[src/rtl/fir_sample_feeder_if.sv]
// fir_sample_feeder_if: sample-in / result-out handshake bundle for the FIR feeder
interface fir_sample_feeder_if;
  logic        s_valid;
  logic        s_ready;
  logic [7:0]  s_data;
  logic        m_valid;
  logic        m_ready;
  logic [17:0] m_data;
  modport master (output s_valid, s_data, m_ready, input s_ready, m_valid, m_data);
  modport slave  (input s_valid, s_data, m_ready, output s_ready, m_valid, m_data);
endinterface

[src/rtl/fir_sample_feeder.sv]
// fir_sample_feeder: 4-tap delay line and coefficient bank feeding an external fixed-latency MAC
module fir_sample_feeder #(
  parameter int MAC_LATENCY = 2
) (
  input  logic                clk,
  input  logic                rst,
  fir_sample_feeder_if.slave  bus,
  input  logic                coef_we,
  input  logic [1:0]          coef_addr,
  input  logic [7:0]          coef_data,
  output logic [7:0]          X0,
  output logic [7:0]          X1,
  output logic [7:0]          X2,
  output logic [7:0]          X3,
  output logic [7:0]          A0,
  output logic [7:0]          A1,
  output logic [7:0]          A2,
  output logic [7:0]          A3,
  output logic                fir_enable,
  input  logic [17:0]         fir_result,
  output logic                primed
);
  typedef enum logic [1:0] {IDLE, ISSUE, WAIT, HOLD} state_t;
  state_t          st, nxt;
  logic [3:0][7:0] x, a;
  logic [3:0]      wcnt;
  logic [2:0]      scnt;
  logic            accept, done;
  assign accept = bus.s_valid & bus.s_ready;
  assign done = wcnt == 4'(MAC_LATENCY - 1);
  assign bus.s_ready = (st == IDLE) & ~rst;
  assign fir_enable = st == ISSUE;
  assign primed = scnt == 3'd4;
  assign {X3, X2, X1, X0} = x;
  assign {A3, A2, A1, A0} = a;
  always_comb begin
    nxt = st;
    nxt = (st == IDLE && accept) ? ISSUE :
          (st == ISSUE) ? WAIT :
          (st == WAIT && done) ? HOLD :
          (st == HOLD && bus.m_ready) ? IDLE : st;
  end
  // coefficients are only writable in IDLE so a running MAC always sees a stable bank
  always_ff @(posedge clk) begin
    if (rst) begin
      st          <= IDLE;
      x           <= '0;
      a           <= '0;
      wcnt        <= '0;
      scnt        <= '0;
      bus.m_valid <= 1'b0;
      bus.m_data  <= '0;
    end else begin
      st <= nxt;
      if (accept) begin
        x    <= {x[2:0], bus.s_data};
        scnt <= (scnt == 3'd4) ? scnt : scnt + 3'd1;
      end
      if (coef_we && st == IDLE) a[coef_addr] <= coef_data;
      wcnt <= (st == WAIT) ? wcnt + 4'd1 : 4'd0;
      if (st == WAIT && done) begin
        bus.m_data  <= fir_result;
        bus.m_valid <= 1'b1;
      end else if (st == HOLD && bus.m_ready) begin
        bus.m_valid <= 1'b0;
      end
    end
  end
endmodule

[src/flat_wrapper.sv]
// flat-port wrapper written by rule: the top's interface ports become plain ports
module fir_sample_feeder_flat 
#(
  parameter int MAC_LATENCY = 2
)
  (clk, rst, coef_we, coef_addr, coef_data, X0, X1, X2, X3, A0, A1, A2, A3, fir_enable, fir_result, primed, bus_s_valid, bus_s_data, bus_m_ready, bus_s_ready, bus_m_valid, bus_m_data);
  fir_sample_feeder_if bus_i ();
  input  logic clk;
  input  logic rst;
  input  logic coef_we;
  input  logic [1:0] coef_addr;
  input  logic [7:0] coef_data;
  output logic [7:0] X0;
  output logic [7:0] X1;
  output logic [7:0] X2;
  output logic [7:0] X3;
  output logic [7:0] A0;
  output logic [7:0] A1;
  output logic [7:0] A2;
  output logic [7:0] A3;
  output logic fir_enable;
  input  logic [17:0] fir_result;
  output logic primed;
  input wire logic [$bits(bus_i.s_valid)-1:0] bus_s_valid;
  input wire logic [$bits(bus_i.s_data)-1:0] bus_s_data;
  input wire logic [$bits(bus_i.m_ready)-1:0] bus_m_ready;
  output wire logic [$bits(bus_i.s_ready)-1:0] bus_s_ready;
  output wire logic [$bits(bus_i.m_valid)-1:0] bus_m_valid;
  output wire logic [$bits(bus_i.m_data)-1:0] bus_m_data;
  assign bus_i.s_valid = bus_s_valid;
  assign bus_i.s_data = bus_s_data;
  assign bus_i.m_ready = bus_m_ready;
  assign bus_s_ready = bus_i.s_ready;
  assign bus_m_valid = bus_i.m_valid;
  assign bus_m_data = bus_i.m_data;
  fir_sample_feeder #(.MAC_LATENCY(MAC_LATENCY)) u_core (.clk(clk), .rst(rst), .bus(bus_i), .coef_we(coef_we), .coef_addr(coef_addr), .coef_data(coef_data), .X0(X0), .X1(X1), .X2(X2), .X3(X3), .A0(A0), .A1(A1), .A2(A2), .A3(A3), .fir_enable(fir_enable), .fir_result(fir_result), .primed(primed));
endmodule
[config.mk]
export PLATFORM = ihp-sg13g2
export DESIGN_NAME = fir_sample_feeder_flat
export DESIGN_NICKNAME = d
export VERILOG_FILES = /design/src/rtl/fir_sample_feeder_if.sv /design/src/rtl/fir_sample_feeder.sv /design/src/flat_wrapper.sv
export SDC_FILE = /design/constraint.sdc
export NUM_CORES = 1
export LEC_CHECK = 0
export ABC_AREA = 1
export BUFFER_PORTS_ARGS = -buffer_cell sg13g2_buf_2
export CAP_MARGIN = 20
export CORE_UTILIZATION = 47
export DETAILED_ROUTE_END_ITERATION = 7
export PLACE_DENSITY = 0.77
export SKIP_CTS_REPAIR_TIMING = 1
export SLEW_MARGIN = 20
export SYNTH_ARGS = -nofsm -noshare
export SYNTH_HDL_FRONTEND = slang
export SYNTH_SLANG_ARGS = --single-unit
[constraint.sdc]
create_clock -name clk -period 0.82 [get_ports clk]
set_input_delay 0.082 -clock clk [delete_from_list [all_inputs] [get_ports clk]]
set_output_delay 0.082 -clock clk [all_outputs]
set_load 0.05 [all_outputs]
# [After elaboration in Yosys (flattened, before gate mapping)]
# Index checks and enable logic that the tools add are counted.
[totals] register_bits=92 out_inout_bits=86
[op_classes] n_addsub=2 n_reduce_logical=12 n_lt_le_gt_ge=2 bitwise_logic=5 n_mux=9 eq_ne=5
[ops] operator="32-bit bitwise mux" count=1
[ops] operator="8-bit demux with 2-bit select" count=1
[ops] operator="8-bit two-way mux" count=1
[ops] operator="2-bit two-way mux" count=3
[ops] operator="1-bit logical AND" count=5
[ops] operator="4-bit by 1-bit adder with 4-bit output (second input constant)" count=1
[ops] operator="2-bit equality test (second input constant)" count=2
[ops] operator="4-bit by 1-bit equality test with 1-bit output (second input constant)" count=1
[ops] operator="4-bit nonzero test" count=1
[ops] operator="2-bit OR reduction" count=2
[ops] operator="3-bit by 1-bit adder with 3-bit output (second input constant)" count=1
[ops] operator="3-bit equality test (second input constant)" count=1
[ops] operator="2-bit by 3-bit < comparator with 1-bit output (second input constant)" count=1
[ops] operator="1-bit two-way mux" count=3
[ops] operator="1-bit NOT" count=3
[ops] operator="3-bit nonzero test" count=1
[ops] operator="1-bit bitwise AND" count=2
[ops] operator="2-bit by 1-bit equality test with 1-bit output (second input constant)" count=1
[ops] operator="2-bit by 1-bit greater-or-equal comparator with 1-bit output (second input constant)" count=1
[ops] operator="2-bit zero test" count=1
[ops] operator="2-bit AND reduction" count=1
[ops] operator="2-bit nonzero test" count=1

# [Longest topological paths before layout]
# Gate-level depths: netlist (run 1).
[logic_depth] ltp_word=6 ltp_mapped=8 ltp_nobuf=6

# [Worst setup path before layout (run 1)]
# Ideal clock, no wire load.
[synth_path] kind="register -> register" from="reg u_core.st[1]" to="reg u_core.scnt[2]" path_slack_ns=-0.332 path_stages_with_launch=5 setup_ns=0.126 synth_period_minus_slack_ns=1.152 n_path_buf=0 arrival_time_ns=1.026 path_cell_list="dfrbpq_1 > nor3_1 > nand3_1 > nand2_1 > a21oi_1"
[synth_via] elab_chain_cells=4
[synth_rtl] element="from (decl)" line_no="fir_sample_feeder.sv:24" rtl="state_t st, nxt;"
[synth_rtl] element="from (signal assigned)" line_no="fir_sample_feeder.sv:54" rtl="st <= nxt;"
[synth_rtl] element="2-bit zero test" line_no="fir_sample_feeder.sv:31" rtl="assign bus.s_ready = (st == IDLE) & ~rst;"
[synth_rtl] element="1-bit bitwise AND" line_no="fir_sample_feeder.sv:31"
[synth_rtl] element="via bus_s_ready" line_no="flat_wrapper.sv:27" rtl="output wire logic [$bits(bus_i.s_ready)-1:0] bus_s_ready;"
[synth_rtl] element="1-bit bitwise AND" line_no="fir_sample_feeder.sv:29" rtl="assign accept = bus.s_valid & bus.s_ready;"
[synth_rtl] element="2-bit AND reduction (no line)"
[synth_rtl] element="to (signal assigned)" line_no="fir_sample_feeder.sv:57" rtl="scnt <= (scnt == 3'd4) ? scnt : scnt + 3'd1;"
[synth_rtl] element="to (decl)" line_no="fir_sample_feeder.sv:27" rtl="logic [2:0] scnt;"
# The timed path passes the listed nets, and every way through them passes these cells.
# A chain may end at the register's enable or synchronous reset.

# [Worst setup path in the final report (run 1)]
[layout_path] from="reg u_core.st[0]" to="out bus_s_ready"
[layout_via] elab_chain_cells=2
[layout_rtl] element="2-bit zero test" line_no="fir_sample_feeder.sv:31"
[layout_rtl] element="1-bit bitwise AND" line_no="fir_sample_feeder.sv:31"
[layout_rtl] element="to (decl)" line_no="flat_wrapper.sv:27"
# No other way between the ends.

==> flow_metrics.env, run 1 <==
export IMPL_p_total_uw=10600
export IMPL_ys_warnings_count=1
export IMPL_cap_violations=0
export IMPL_r2r_end="u_core.scnt[1]"
export IMPL_dp_cells=704
export IMPL_grt_max_degree=17
export IMPL_final_cell_count_no_fill=775
export IMPL_layout_common_cells="117 x buf_2, 92 x tiehi, 87 x dfrbpq_1"
export IMPL_drtAntennaViolNets=0
export IMPL_path_cells="buf_2 > nor3_2 > buf_8"
export IMPL_synth_compound_area_frac=0.0619
export IMPL_synth_xor_area_frac=0.00198
export IMPL_synthDistinctLibCells=20
export IMPL_slew_violations=0
export IMPL_drc=0
export IMPL_netlist_area_mm2=0.00733
export IMPL_min_from="bus_m_ready"
export IMPL_fin_crit_ns=0.999
export IMPL_grt_pass1_wl_um=23600
export IMPL_critPathArrivalTime_ns=0.92
export IMPL_setup_slack_ns=-0.179
export IMPL_dr_first_iter_drc_count=185
export IMPL_numCtsBuffers=17
export IMPL_hpwlAfterDp_um=12200
export IMPL_coreArea_mm2=0.0150
export IMPL_fin_nets=803
export IMPL_ios=127
export IMPL_die_area_mm2=0.0256
export IMPL_syn_area_per_cell_um2=16.6
export IMPL_place_congestion=0.565
export IMPL_clk_root_buffer_cell="buf_4"
export IMPL_cp_buffers_inverters=2
export IMPL_crit_family="buffers and inverters"
export IMPL_violations="max-fanout violations, negative setup slack"
export IMPL_clock_sinks=92
export IMPL_grt_util_all_layers=0.0807
export IMPL_final_hold_violation_count=0
export IMPL_final_common_cell="buf_2"
export IMPL_hold_ws_ns=0.0131
export IMPL_cp_slowest_cell="dfrbpq_2"
export IMPL_core_rowCount=32
export IMPL_critPathMaxFanout=5
export IMPL_grt_antenna_before_repair=0
export IMPL_drive_above_1_share=0.348
export IMPL_end_kind="primary output"
export IMPL_synth_mux_area_frac=0
export IMPL_nWellTaps=0
export IMPL_tightest_slew_ns=0.218
export IMPL_cp_start_kind="register"
export IMPL_cts_tree="done"
export IMPL_start_util=0.488
export IMPL_crit_type="reg2out"
export IMPL_rsz0062_at_grt="true"
export IMPL_hold_path_depth=4
export IMPL_status="complete, but fails checks"
export IMPL_worstPathRequired_ns=0.74
export IMPL_min_to="u_core.st[0]"
export IMPL_die_h_um=160
export IMPL_synth_seq_cells=92
export IMPL_syn2layout_area_growth_pct=60.7
export IMPL_pwr_density_cell_mw_per_mm2=897
export IMPL_r2r_slack_ns=-0.16
export IMPL_portBuffers=126
export IMPL_clock_latency_ns=0.33
export IMPL_r2r_start="u_core.st[1]"
export IMPL_final_core_util=0.784
export IMPL_fmax_mhz=1000
export IMPL_wl_um=17600
export IMPL_synth_comb_area_leader="simple AND/OR/NAND/NOR gates"
export IMPL_maxSlewHeadroom=0.913
export IMPL_synth_seq_area_share=0.615
export IMPL_die_x_um=160
export IMPL_via_count=3819
export IMPL_grt_pass1_vias=3578
export IMPL_firstDrtPassIters=4
export IMPL_final_setup_skew_ns=0.00621
export IMPL_crit_path_max_incr_delay_ns=0.21
export IMPL_path_clk_slew_ns=0.03
export IMPL_synth_simple_gate_area_frac=0.259
export IMPL_r2r_cells=7
export IMPL_drv_fanout=1
export IMPL_clock_path_buffers=2
export IMPL_setup_tns_ns=-8.98
export IMPL_vias_per_cell=4.93
export IMPL_wl_per_cell_um=22.6
export IMPL_syn_inst=442
export IMPL_p_leak_uw=0.318
export IMPL_antenna_diode_count=0
export IMPL_peakVddDrop_mv=11.4
export IMPL_grt_ovfl_total=0
export IMPL_fin_crit_sh=1.22
export IMPL_worstHoldPathType="in2reg"
export IMPL_htreeDepth=4
export IMPL_setup_viol=88
==> worst max-delay path by stage <==
| stage | from | slack (ns) | depth (start not counted) | endpoint |
|---|---|---|---|---|
| 2_1_floorplan | u_core.st[1] | -0.04 | 4 | u_core.scnt[2] |
| 3_3_place_gp | u_core.st[1] | -0.12 | 6 | u_core.X0[1] |
| 3_5_place_dp | u_core.st[1] | -0.15 | 7 | u_core.scnt[2] |
| 4_1_cts | u_core.scnt[0] | -0.22 | 4 | primed |
| 5_1_grt | u_core.st[0] | -0.25 | 3 | bus_s_ready |
| 6_report | u_core.st[0] | -0.18 | 3 | bus_s_ready |
==> worst min-delay path: cells and delay by family <==
kind / cells / cell delay, ns
AO/OA/AOI/OAI: 1 / 0.05
buffers and inverters: 1 / 0.06
AND/OR/NAND/NOR: 2 / 0.11
==> sequential cells by signal, summed over array words and instances (netlist names) <==
signal	cells
u_core.X3	8
u_core.bus.m_valid	1
u_core.A0	8
u_core.X1	8
u_core.X0	8
u_core.bus.m_data	18
u_core.A3	8
u_core.A1	8
u_core.A2	8
u_core.wcnt	4
u_core.X2	8
u_core.st	2
u_core.scnt	3
==> power breakdown <==
part           switching [µW]  internal, µW  total (µW)
registers                84.9          6310        6390
logic                     740           627        1370
clock network            1180          1640        2810
total                    2000          8570       10600
==> per-stage QoR <==
stage | cell area, µm² | setup slack, ns
after floorplan | 8060 | -0.0368
after global placement | 9680 | -0.115
after detailed placement | 9680 | -0.153
after CTS | 10200 | -0.217
after global routing | 11800 | -0.254
final | 11800 | -0.179
==> routing by layer <==
| layer | part of all wire | GRT usage | up-vias | routed length [µm] |
|---|---|---|---|---|
| Metal1 | - | - | 2021 | - |
| Metal2 | 0.60 | 0.215 | 1733 | 10600 |
| Metal3 | 0.38 | 0.120 | 65 | 6640 |
| Metal4 | 0.018 | 0 | 0 | 322 |
| Metal5 | 0 | 0 | - | 0 |
==> cell type report <==
cell class,count,area [µm²]
clock inverter,4,21.8
fill,589,3260
timing repair buffer,235,3280
tie,92,668
sequential,92,4520
inverter,32,187
multi-input combinational,292,2640
clock buffer,28,472
==> logic make-up after synthesis <==
kind of cell | Yosys count
other cells | 1
simple gates | 241
compound gates | 50
xor+xnor | 1
buf+inv | 57
flops | 92
==> cells in the mapped netlist, drive strengths merged <==
library cell | n | area share
nor2b | 3 | 0.0047
tiehi | 1 | 0.00099
nand3 | 8 | 0.0099
dfrbpq | 92 | 0.61
inv | 32 | 0.024
a21oi | 18 | 0.022
nand2b | 33 | 0.041
buf | 25 | 0.038
nor2 | 109 | 0.11
nor3 | 27 | 0.034
nand2 | 61 | 0.060
o21ai | 32 | 0.040
xnor2 | 1 | 0.0020
No activity file was read; power rests on OpenSTA's default activity.
==> inputs of run 2 (changes only) <==
--- a/config.mk
+++ b/config.mk
@@ -11,6 +11,7 @@
 export CORE_UTILIZATION = 47
 export DETAILED_ROUTE_END_ITERATION = 7
 export PLACE_DENSITY = 0.77
+export REMOVE_ABC_BUFFERS = 1
 export SKIP_CTS_REPAIR_TIMING = 1
 export SLEW_MARGIN = 20
 export SYNTH_ARGS = -nofsm -noshare
==> constraint.sdc (replaced) <==
create_clock -name clk -period 0.82 [get_ports clk]
set_input_delay 0.041 -clock clk [delete_from_list [all_inputs] [get_ports clk]]
set_output_delay 0.041 -clock clk [all_outputs]
set_load 0.05 [all_outputs]
==> run 2 against run 1 <==
Effect of this change: the run still ends with max-fanout violations, negative setup slack unresolved; cell count is 2.1% lower; first-iteration DRC count is 11% higher; clock skew is 0.0047 ns higher; register-to-register slack hardly changed; non-clock buffer count is 5 lower; critical path depth is 4 higher; clock power is 7.5% lower; sequential share of layout area is 3.0 points higher; count of clock-buffer cells in the layout is 11 lower; combinational power is 15% lower; global-route usage is 0.073 points lower; largest power group unchanged.
==> flow_metrics.env, run 2 (synthesis results as in run 1) <==
export IMPL_status="complete, but fails checks"
export IMPL_violations="max-fanout violations, negative setup slack"
export IMPL_place_congestion=0.553
export IMPL_cpMostUsedCell="nor3_1"
export IMPL_coreArea_mm2=0.0150
export IMPL_slew_violations=0
export IMPL_tightest_slew_ns=0.196
export IMPL_final_hold_violation_count=0
export IMPL_setup_tns_ns=-8.79
export IMPL_grt_busiest_layer="Metal2"
export IMPL_grt_max_degree=17
export IMPL_layout_common_cells="127 x buf_2, 92 x tiehi, 90 x nor2_1"
export IMPL_final_setup_skew_ns=0.0109
export IMPL_wl_per_cell_um=21.3
export IMPL_nFillCells=688
export IMPL_placed_area_mm2=0.00951
export IMPL_p_leak_uw=0.340
export IMPL_crit_family="simple AND/OR/NAND/NOR gates"
export IMPL_power_frac_seq=0.629
export IMPL_grt_ovfl_total=0
export IMPL_pwr_density_cell_mw_per_mm2=929
export IMPL_grt_util_all_layers=0.0800
export IMPL_clk_root_buffer_cell="buf_4"
export IMPL_setup_slack_ns=-0.163
export IMPL_setup_viol=89
export IMPL_final_common_cell="buf_2"
export IMPL_fin_crit_sh=1.20
export IMPL_cp_start_kind="register"
export IMPL_cp_slowest_cell="dfrbpq_2"
export IMPL_worstHoldPathType="in2reg"
export IMPL_drv_fanout=1
export IMPL_end_kind="register"
export IMPL_grtUsagemetal2=0.215
export IMPL_dp_cells=688
export IMPL_grtUsagemetal3=0.117
export IMPL_syn2layout_area_growth_pct=48.9
export IMPL_hpwlAfterDp_um=11900
export IMPL_final_cell_count_no_fill=759
export IMPL_drc=0
export IMPL_path_clk_slew_ns=0.04
export IMPL_crit_type="reg2reg"
export IMPL_die_h_um=160
export IMPL_sw_frac_of_total=0.185
export IMPL_dr_first_iter_drc_count=206
export IMPL_grt_antenna_before_repair=0
export IMPL_clock_latency_ns=0.34
export IMPL_wl_um=16100
export IMPL_start_util=0.488
export IMPL_peakVddDrop_mv=16.6
export IMPL_crit_path_max_incr_delay_ns=0.21
export IMPL_die_x_um=160
export IMPL_antenna_diode_count=0
export IMPL_power_frac_comb=0.115
export IMPL_use_metal4=0
export IMPL_critPathArrivalTime_ns=1.17
export IMPL_nWellTaps=0
export IMPL_cts_tree="done"
export IMPL_via_count=3741
export IMPL_worstPathRequired_ns=1.00
export IMPL_p_switching_uw=1880
export IMPL_grt_pass1_wl_um=23500
export IMPL_largest_register_ffs=18
export IMPL_path_cells="inv_1 > nor3_1 > nand2_2 > inv_2 > buf_2 > nor2_1 > nor3_1"
export IMPL_fin_nets=798
export IMPL_rsz0062_at_grt="true"
export IMPL_fin_area_mm2=0.0109
export IMPL_die_area_mm2=0.0256
export IMPL_portBuffers=126
export IMPL_htreeDepth=4
export IMPL_drtAntennaViolNets=0
export IMPL_cap_violations=0
export IMPL_maxSlewHeadroom=0.922
export IMPL_critPathMaxFanout=6
export IMPL_drive_above_1_share=0.299
export IMPL_regMostFlops="u_core.bus.m_data"
export IMPL_cp_buffers_inverters=3
export IMPL_grt_pass1_vias=3619
export IMPL_numCtsBuffers=17
export IMPL_fin_crit_ns=0.983
export IMPL_firstDrtPassIters=4
export IMPL_core_rowCount=32
export IMPL_fmax_mhz=1020
export IMPL_vias_per_cell=4.93
export IMPL_clock_path_buffers=2
export IMPL_clock_sinks=92
export IMPL_pwr_share_clk=0.256
export IMPL_intPower_uw=8260
export IMPL_ios=127
-- run 2: changes by cell type in the layout (fill, tap and decap cells not counted), sizes merged --
| cell | change |
|---|---|
| buf | -19 |
| dlygate4sd3 | +3 |
-- run 2: through the flow --
step	worst slack, ns	util	hold slack, ns	power, µW
final	-0.163	0.726	0.0109	10100
after global routing	-0.269	0.726	0.0210	10500
after CTS	-0.229	0.660	-0.124	10000
after detailed placement	-0.183	0.632	0.230	7410
after global placement	-0.118	0.632	0.223	7380
after floorplan	-1.14	-	0.0937	6990
-- run 2: power groups by stage --
stage               Sequential [µW]  Combinational, µW  Clock [µW]
floorplan                      6700                281           0
finish                         6380               1170        2600
global placement               6430                949           0
global route                   6390               1260        2830
detailed placement             6440                968           0
CTS                            6370                971        2660
-- run 2: metal layers --
layer / vias up / routed length [µm]
Metal5: - / 2
Metal4: 2 / 601
Metal3: 85 / 6380
Metal2: 1648 / 9160
Metal1: 2006 / -
-- run 2: path summary, 6_finish.rpt --
path / from / endpoint / slack, ns / cells past startpoint
max: u_core.st[1] / u_core.bus.m_data[12] / -0.16 / 7
min: coef_addr[1] / u_core.A2[4] / 0.01 / 4
max reg2reg: u_core.st[1] / u_core.bus.m_data[12] / -0.16 / 7
min reg2reg: u_core.X3[1] / u_core.X3[1] / 0.29 / 2
-- run 2: final cells by class --
type	instances	area, µm²	share of cell area
inverters	32	183	0.0168
repair buffers	230	2640	0.241
flip-flops and latches	92	4510	0.413
clock buffers	17	392	0.0359
tie cells	92	668	0.0611
multi-input cells	292	2510	0.229
clock inverters	4	21.8	0.00199
-- run 2: tightest hold or removal path, stage by stage --
cell and delay (ns):
buf_2 0.07, nand3_1 0.07, nor2_1 0.04, nor2_1 0.05
==> inputs of run 3 (changes only) <==
==> constraint.sdc (replaced) <==
create_clock -name clk -period 0.82 [get_ports clk]
set_input_delay 0.164 -clock clk [delete_from_list [all_inputs] [get_ports clk]]
set_output_delay 0.164 -clock clk [all_outputs]
set_load 0.05 [all_outputs]
==> run 3 against run 2 <==
Effect of this change: the flow still finishes with violations (max-fanout violations, negative setup slack); flip-flop and latch count unchanged; non-clock buffer count up 39; die area unchanged; first-iteration DRC count up 61%; global-route usage up 0.13 points; utilization up 11 points; critical endpoint is now fir_enable; wire length up 26%; via count up 11%; combinational power up 22%.
==> flow_metrics.env, run 3 (synthesis results as in run 1) <==
export IMPL_slew_violations=0
export IMPL_rsz0062_at_grt="true"
export IMPL_fin_area_mm2=0.0126
export IMPL_die_area_mm2=0.0256
export IMPL_layout_common_cells="119 x buf_8, 92 x tiehi, 86 x dfrbpq_2"
export IMPL_metal4WireLength_um=1220
export IMPL_maxSlewHeadroom=0.919
export IMPL_die_h_um=160
export IMPL_path_clk_slew_ns=0.04
export IMPL_grt_util_all_layers=0.0813
export IMPL_status="complete, but fails checks"
export IMPL_coreArea_mm2=0.0150
export IMPL_drtAntennaViolNets=0
export IMPL_final_setup_skew_ns=0.00465
export IMPL_setup_viol=91
export IMPL_largest_register_ffs=18
export IMPL_r2r_start="u_core.st[1]"
export IMPL_clock_path_buffers=2
export IMPL_htreeDepth=4
export IMPL_dr_wl_metal3_um=7350
export IMPL_clk_root_buffer_cell="buf_4"
export IMPL_p_total_uw=10600
export IMPL_wl_per_cell_um=25.6
export IMPL_die_x_um=160
export IMPL_final_core_util=0.838
export IMPL_top_layer_used="Metal4"
export IMPL_syn2layout_area_growth_pct=71.9
export IMPL_crit_end="fir_enable"
export IMPL_clock_sinks=92
export IMPL_core_rowCount=32
export IMPL_regMostFlops="u_core.bus.m_data"
export IMPL_dr_first_iter_drc_count=332
export IMPL_peakVddDrop_mv=16.5
export IMPL_hpwlAfterDp_um=12400
export IMPL_grt_max_degree=17
export IMPL_r2r_end="u_core.X0[6]"
export IMPL_nFillCells=469
export IMPL_p_leak_uw=0.309
export IMPL_grt_pass1_wl_um=23900
export IMPL_critPathMaxFanout=4
export IMPL_drc=0
export IMPL_drive_above_1_share=0.415
export IMPL_placed_area_mm2=0.00964
export IMPL_critPathArrivalTime_ns=0.89
export IMPL_post_place_ws_ns=-0.174
export IMPL_pwr_density_cell_mw_per_mm2=838
export IMPL_setup_slack_ns=-0.230
export IMPL_grt_antenna_before_repair=0
export IMPL_final_hold_violation_count=0
export IMPL_worstPathRequired_ns=0.66
export IMPL_start_util=0.488
export IMPL_fin_nets=837
export IMPL_cts_tree="done"
export IMPL_grt_ovfl_total=0
export IMPL_fin_crit_sh=1.28
export IMPL_place_congestion=0.547
export IMPL_final_common_cell="buf_8"
export IMPL_antenna_diode_count=0
export IMPL_drv_fanout=1
export IMPL_tightest_slew_ns=0.203
export IMPL_portBuffers=126
export IMPL_wl_um=20400
export IMPL_firstDrtPassIters=4
export IMPL_wl_metal2_um=11900
export IMPL_cap_violations=0
export IMPL_vias_per_cell=5.19
export IMPL_r2r_slack_ns=-0.21
export IMPL_end_kind="primary output"
export IMPL_fin_crit_ns=1.05
export IMPL_crit_type="reg2out"
export IMPL_grt_pass1_vias=3635
export IMPL_ios=127
export IMPL_clock_latency_ns=0.33
export IMPL_cp_start_kind="register"
export IMPL_numCtsBuffers=17
export IMPL_violations="max-fanout violations, negative setup slack"
export IMPL_critPathLaunch="u_core.st[0]"
export IMPL_worstHoldPathType="in2reg"
export IMPL_via_count=4145
export IMPL_fmax_mhz=952
export IMPL_r2r_cells=6
export IMPL_nWellTaps=0
## run 3: cell types whose count changed in the layout (fill, tap and decap cells not counted), moves of 20 or more
cell	before	now
dfrbpq_1	88	6
buf_8	33	119
buf_2	127	51
dlygate4sd3_1	37	17
buf_1	32	85
dfrbpq_2	4	86
## run 3: layer usage
layer	up-vias	global-route usage
Metal1	2078	-
Metal4	0	0
Metal5	-	0
Metal2	1936	0.219
Metal3	131	0.118
## run 3: layout make-up
cell class | instances | area, µm² | share of cell area
flip-flops and latches | 92 | 4660 | 0.370
clock buffers | 17 | 392 | 0.0311
multi-input cells | 292 | 2610 | 0.207
tie cells | 92 | 668 | 0.0530
clock inverters | 4 | 21.8 | 0.00173
repair buffers | 269 | 4070 | 0.323
inverters | 32 | 183 | 0.0145
## run 3: worst max-delay path: stages (launching register included)
cell	delay, ns
dfrbpq_2	0.21
buf_8	0.08
inv_1	0.06
nor2_2	0.09
buf_8	0.11
## run 3: power breakdown
part,total (µW),internal (µW),switching [µW]
combinational,1430,675,757
sequential,6470,6360,108
clock,2670,1490,1180
total,10600,8520,2050
## run 3: worst min path at each step
stage	startpoint	to	slack, ns	cells past startpoint
after global placement	u_core.X3[7]	u_core.X3[7]	0.28	2
after CTS	bus_s_data[4]	u_core.X0[4]	-0.009	3
final	fir_result[6]	u_core.bus.m_data[6]	0.02	3
after floorplan	rst	u_core.bus.m_valid	0.22	1
after global routing	fir_result[6]	u_core.bus.m_data[6]	0.001	3
after detailed placement	u_core.X3[0]	u_core.X3[0]	0.28	2
## run 3: per-stage QoR
stage               setup TNS (ns)  cells  hold slack, ns
floorplan                   -56.31    508           0.217
global placement             -8.44    702           0.277
detailed placement          -10.79    702           0.283
CTS                         -15.18    723        -0.00868
global route                -21.09    798        0.000957
finish                      -13.78    798          0.0207
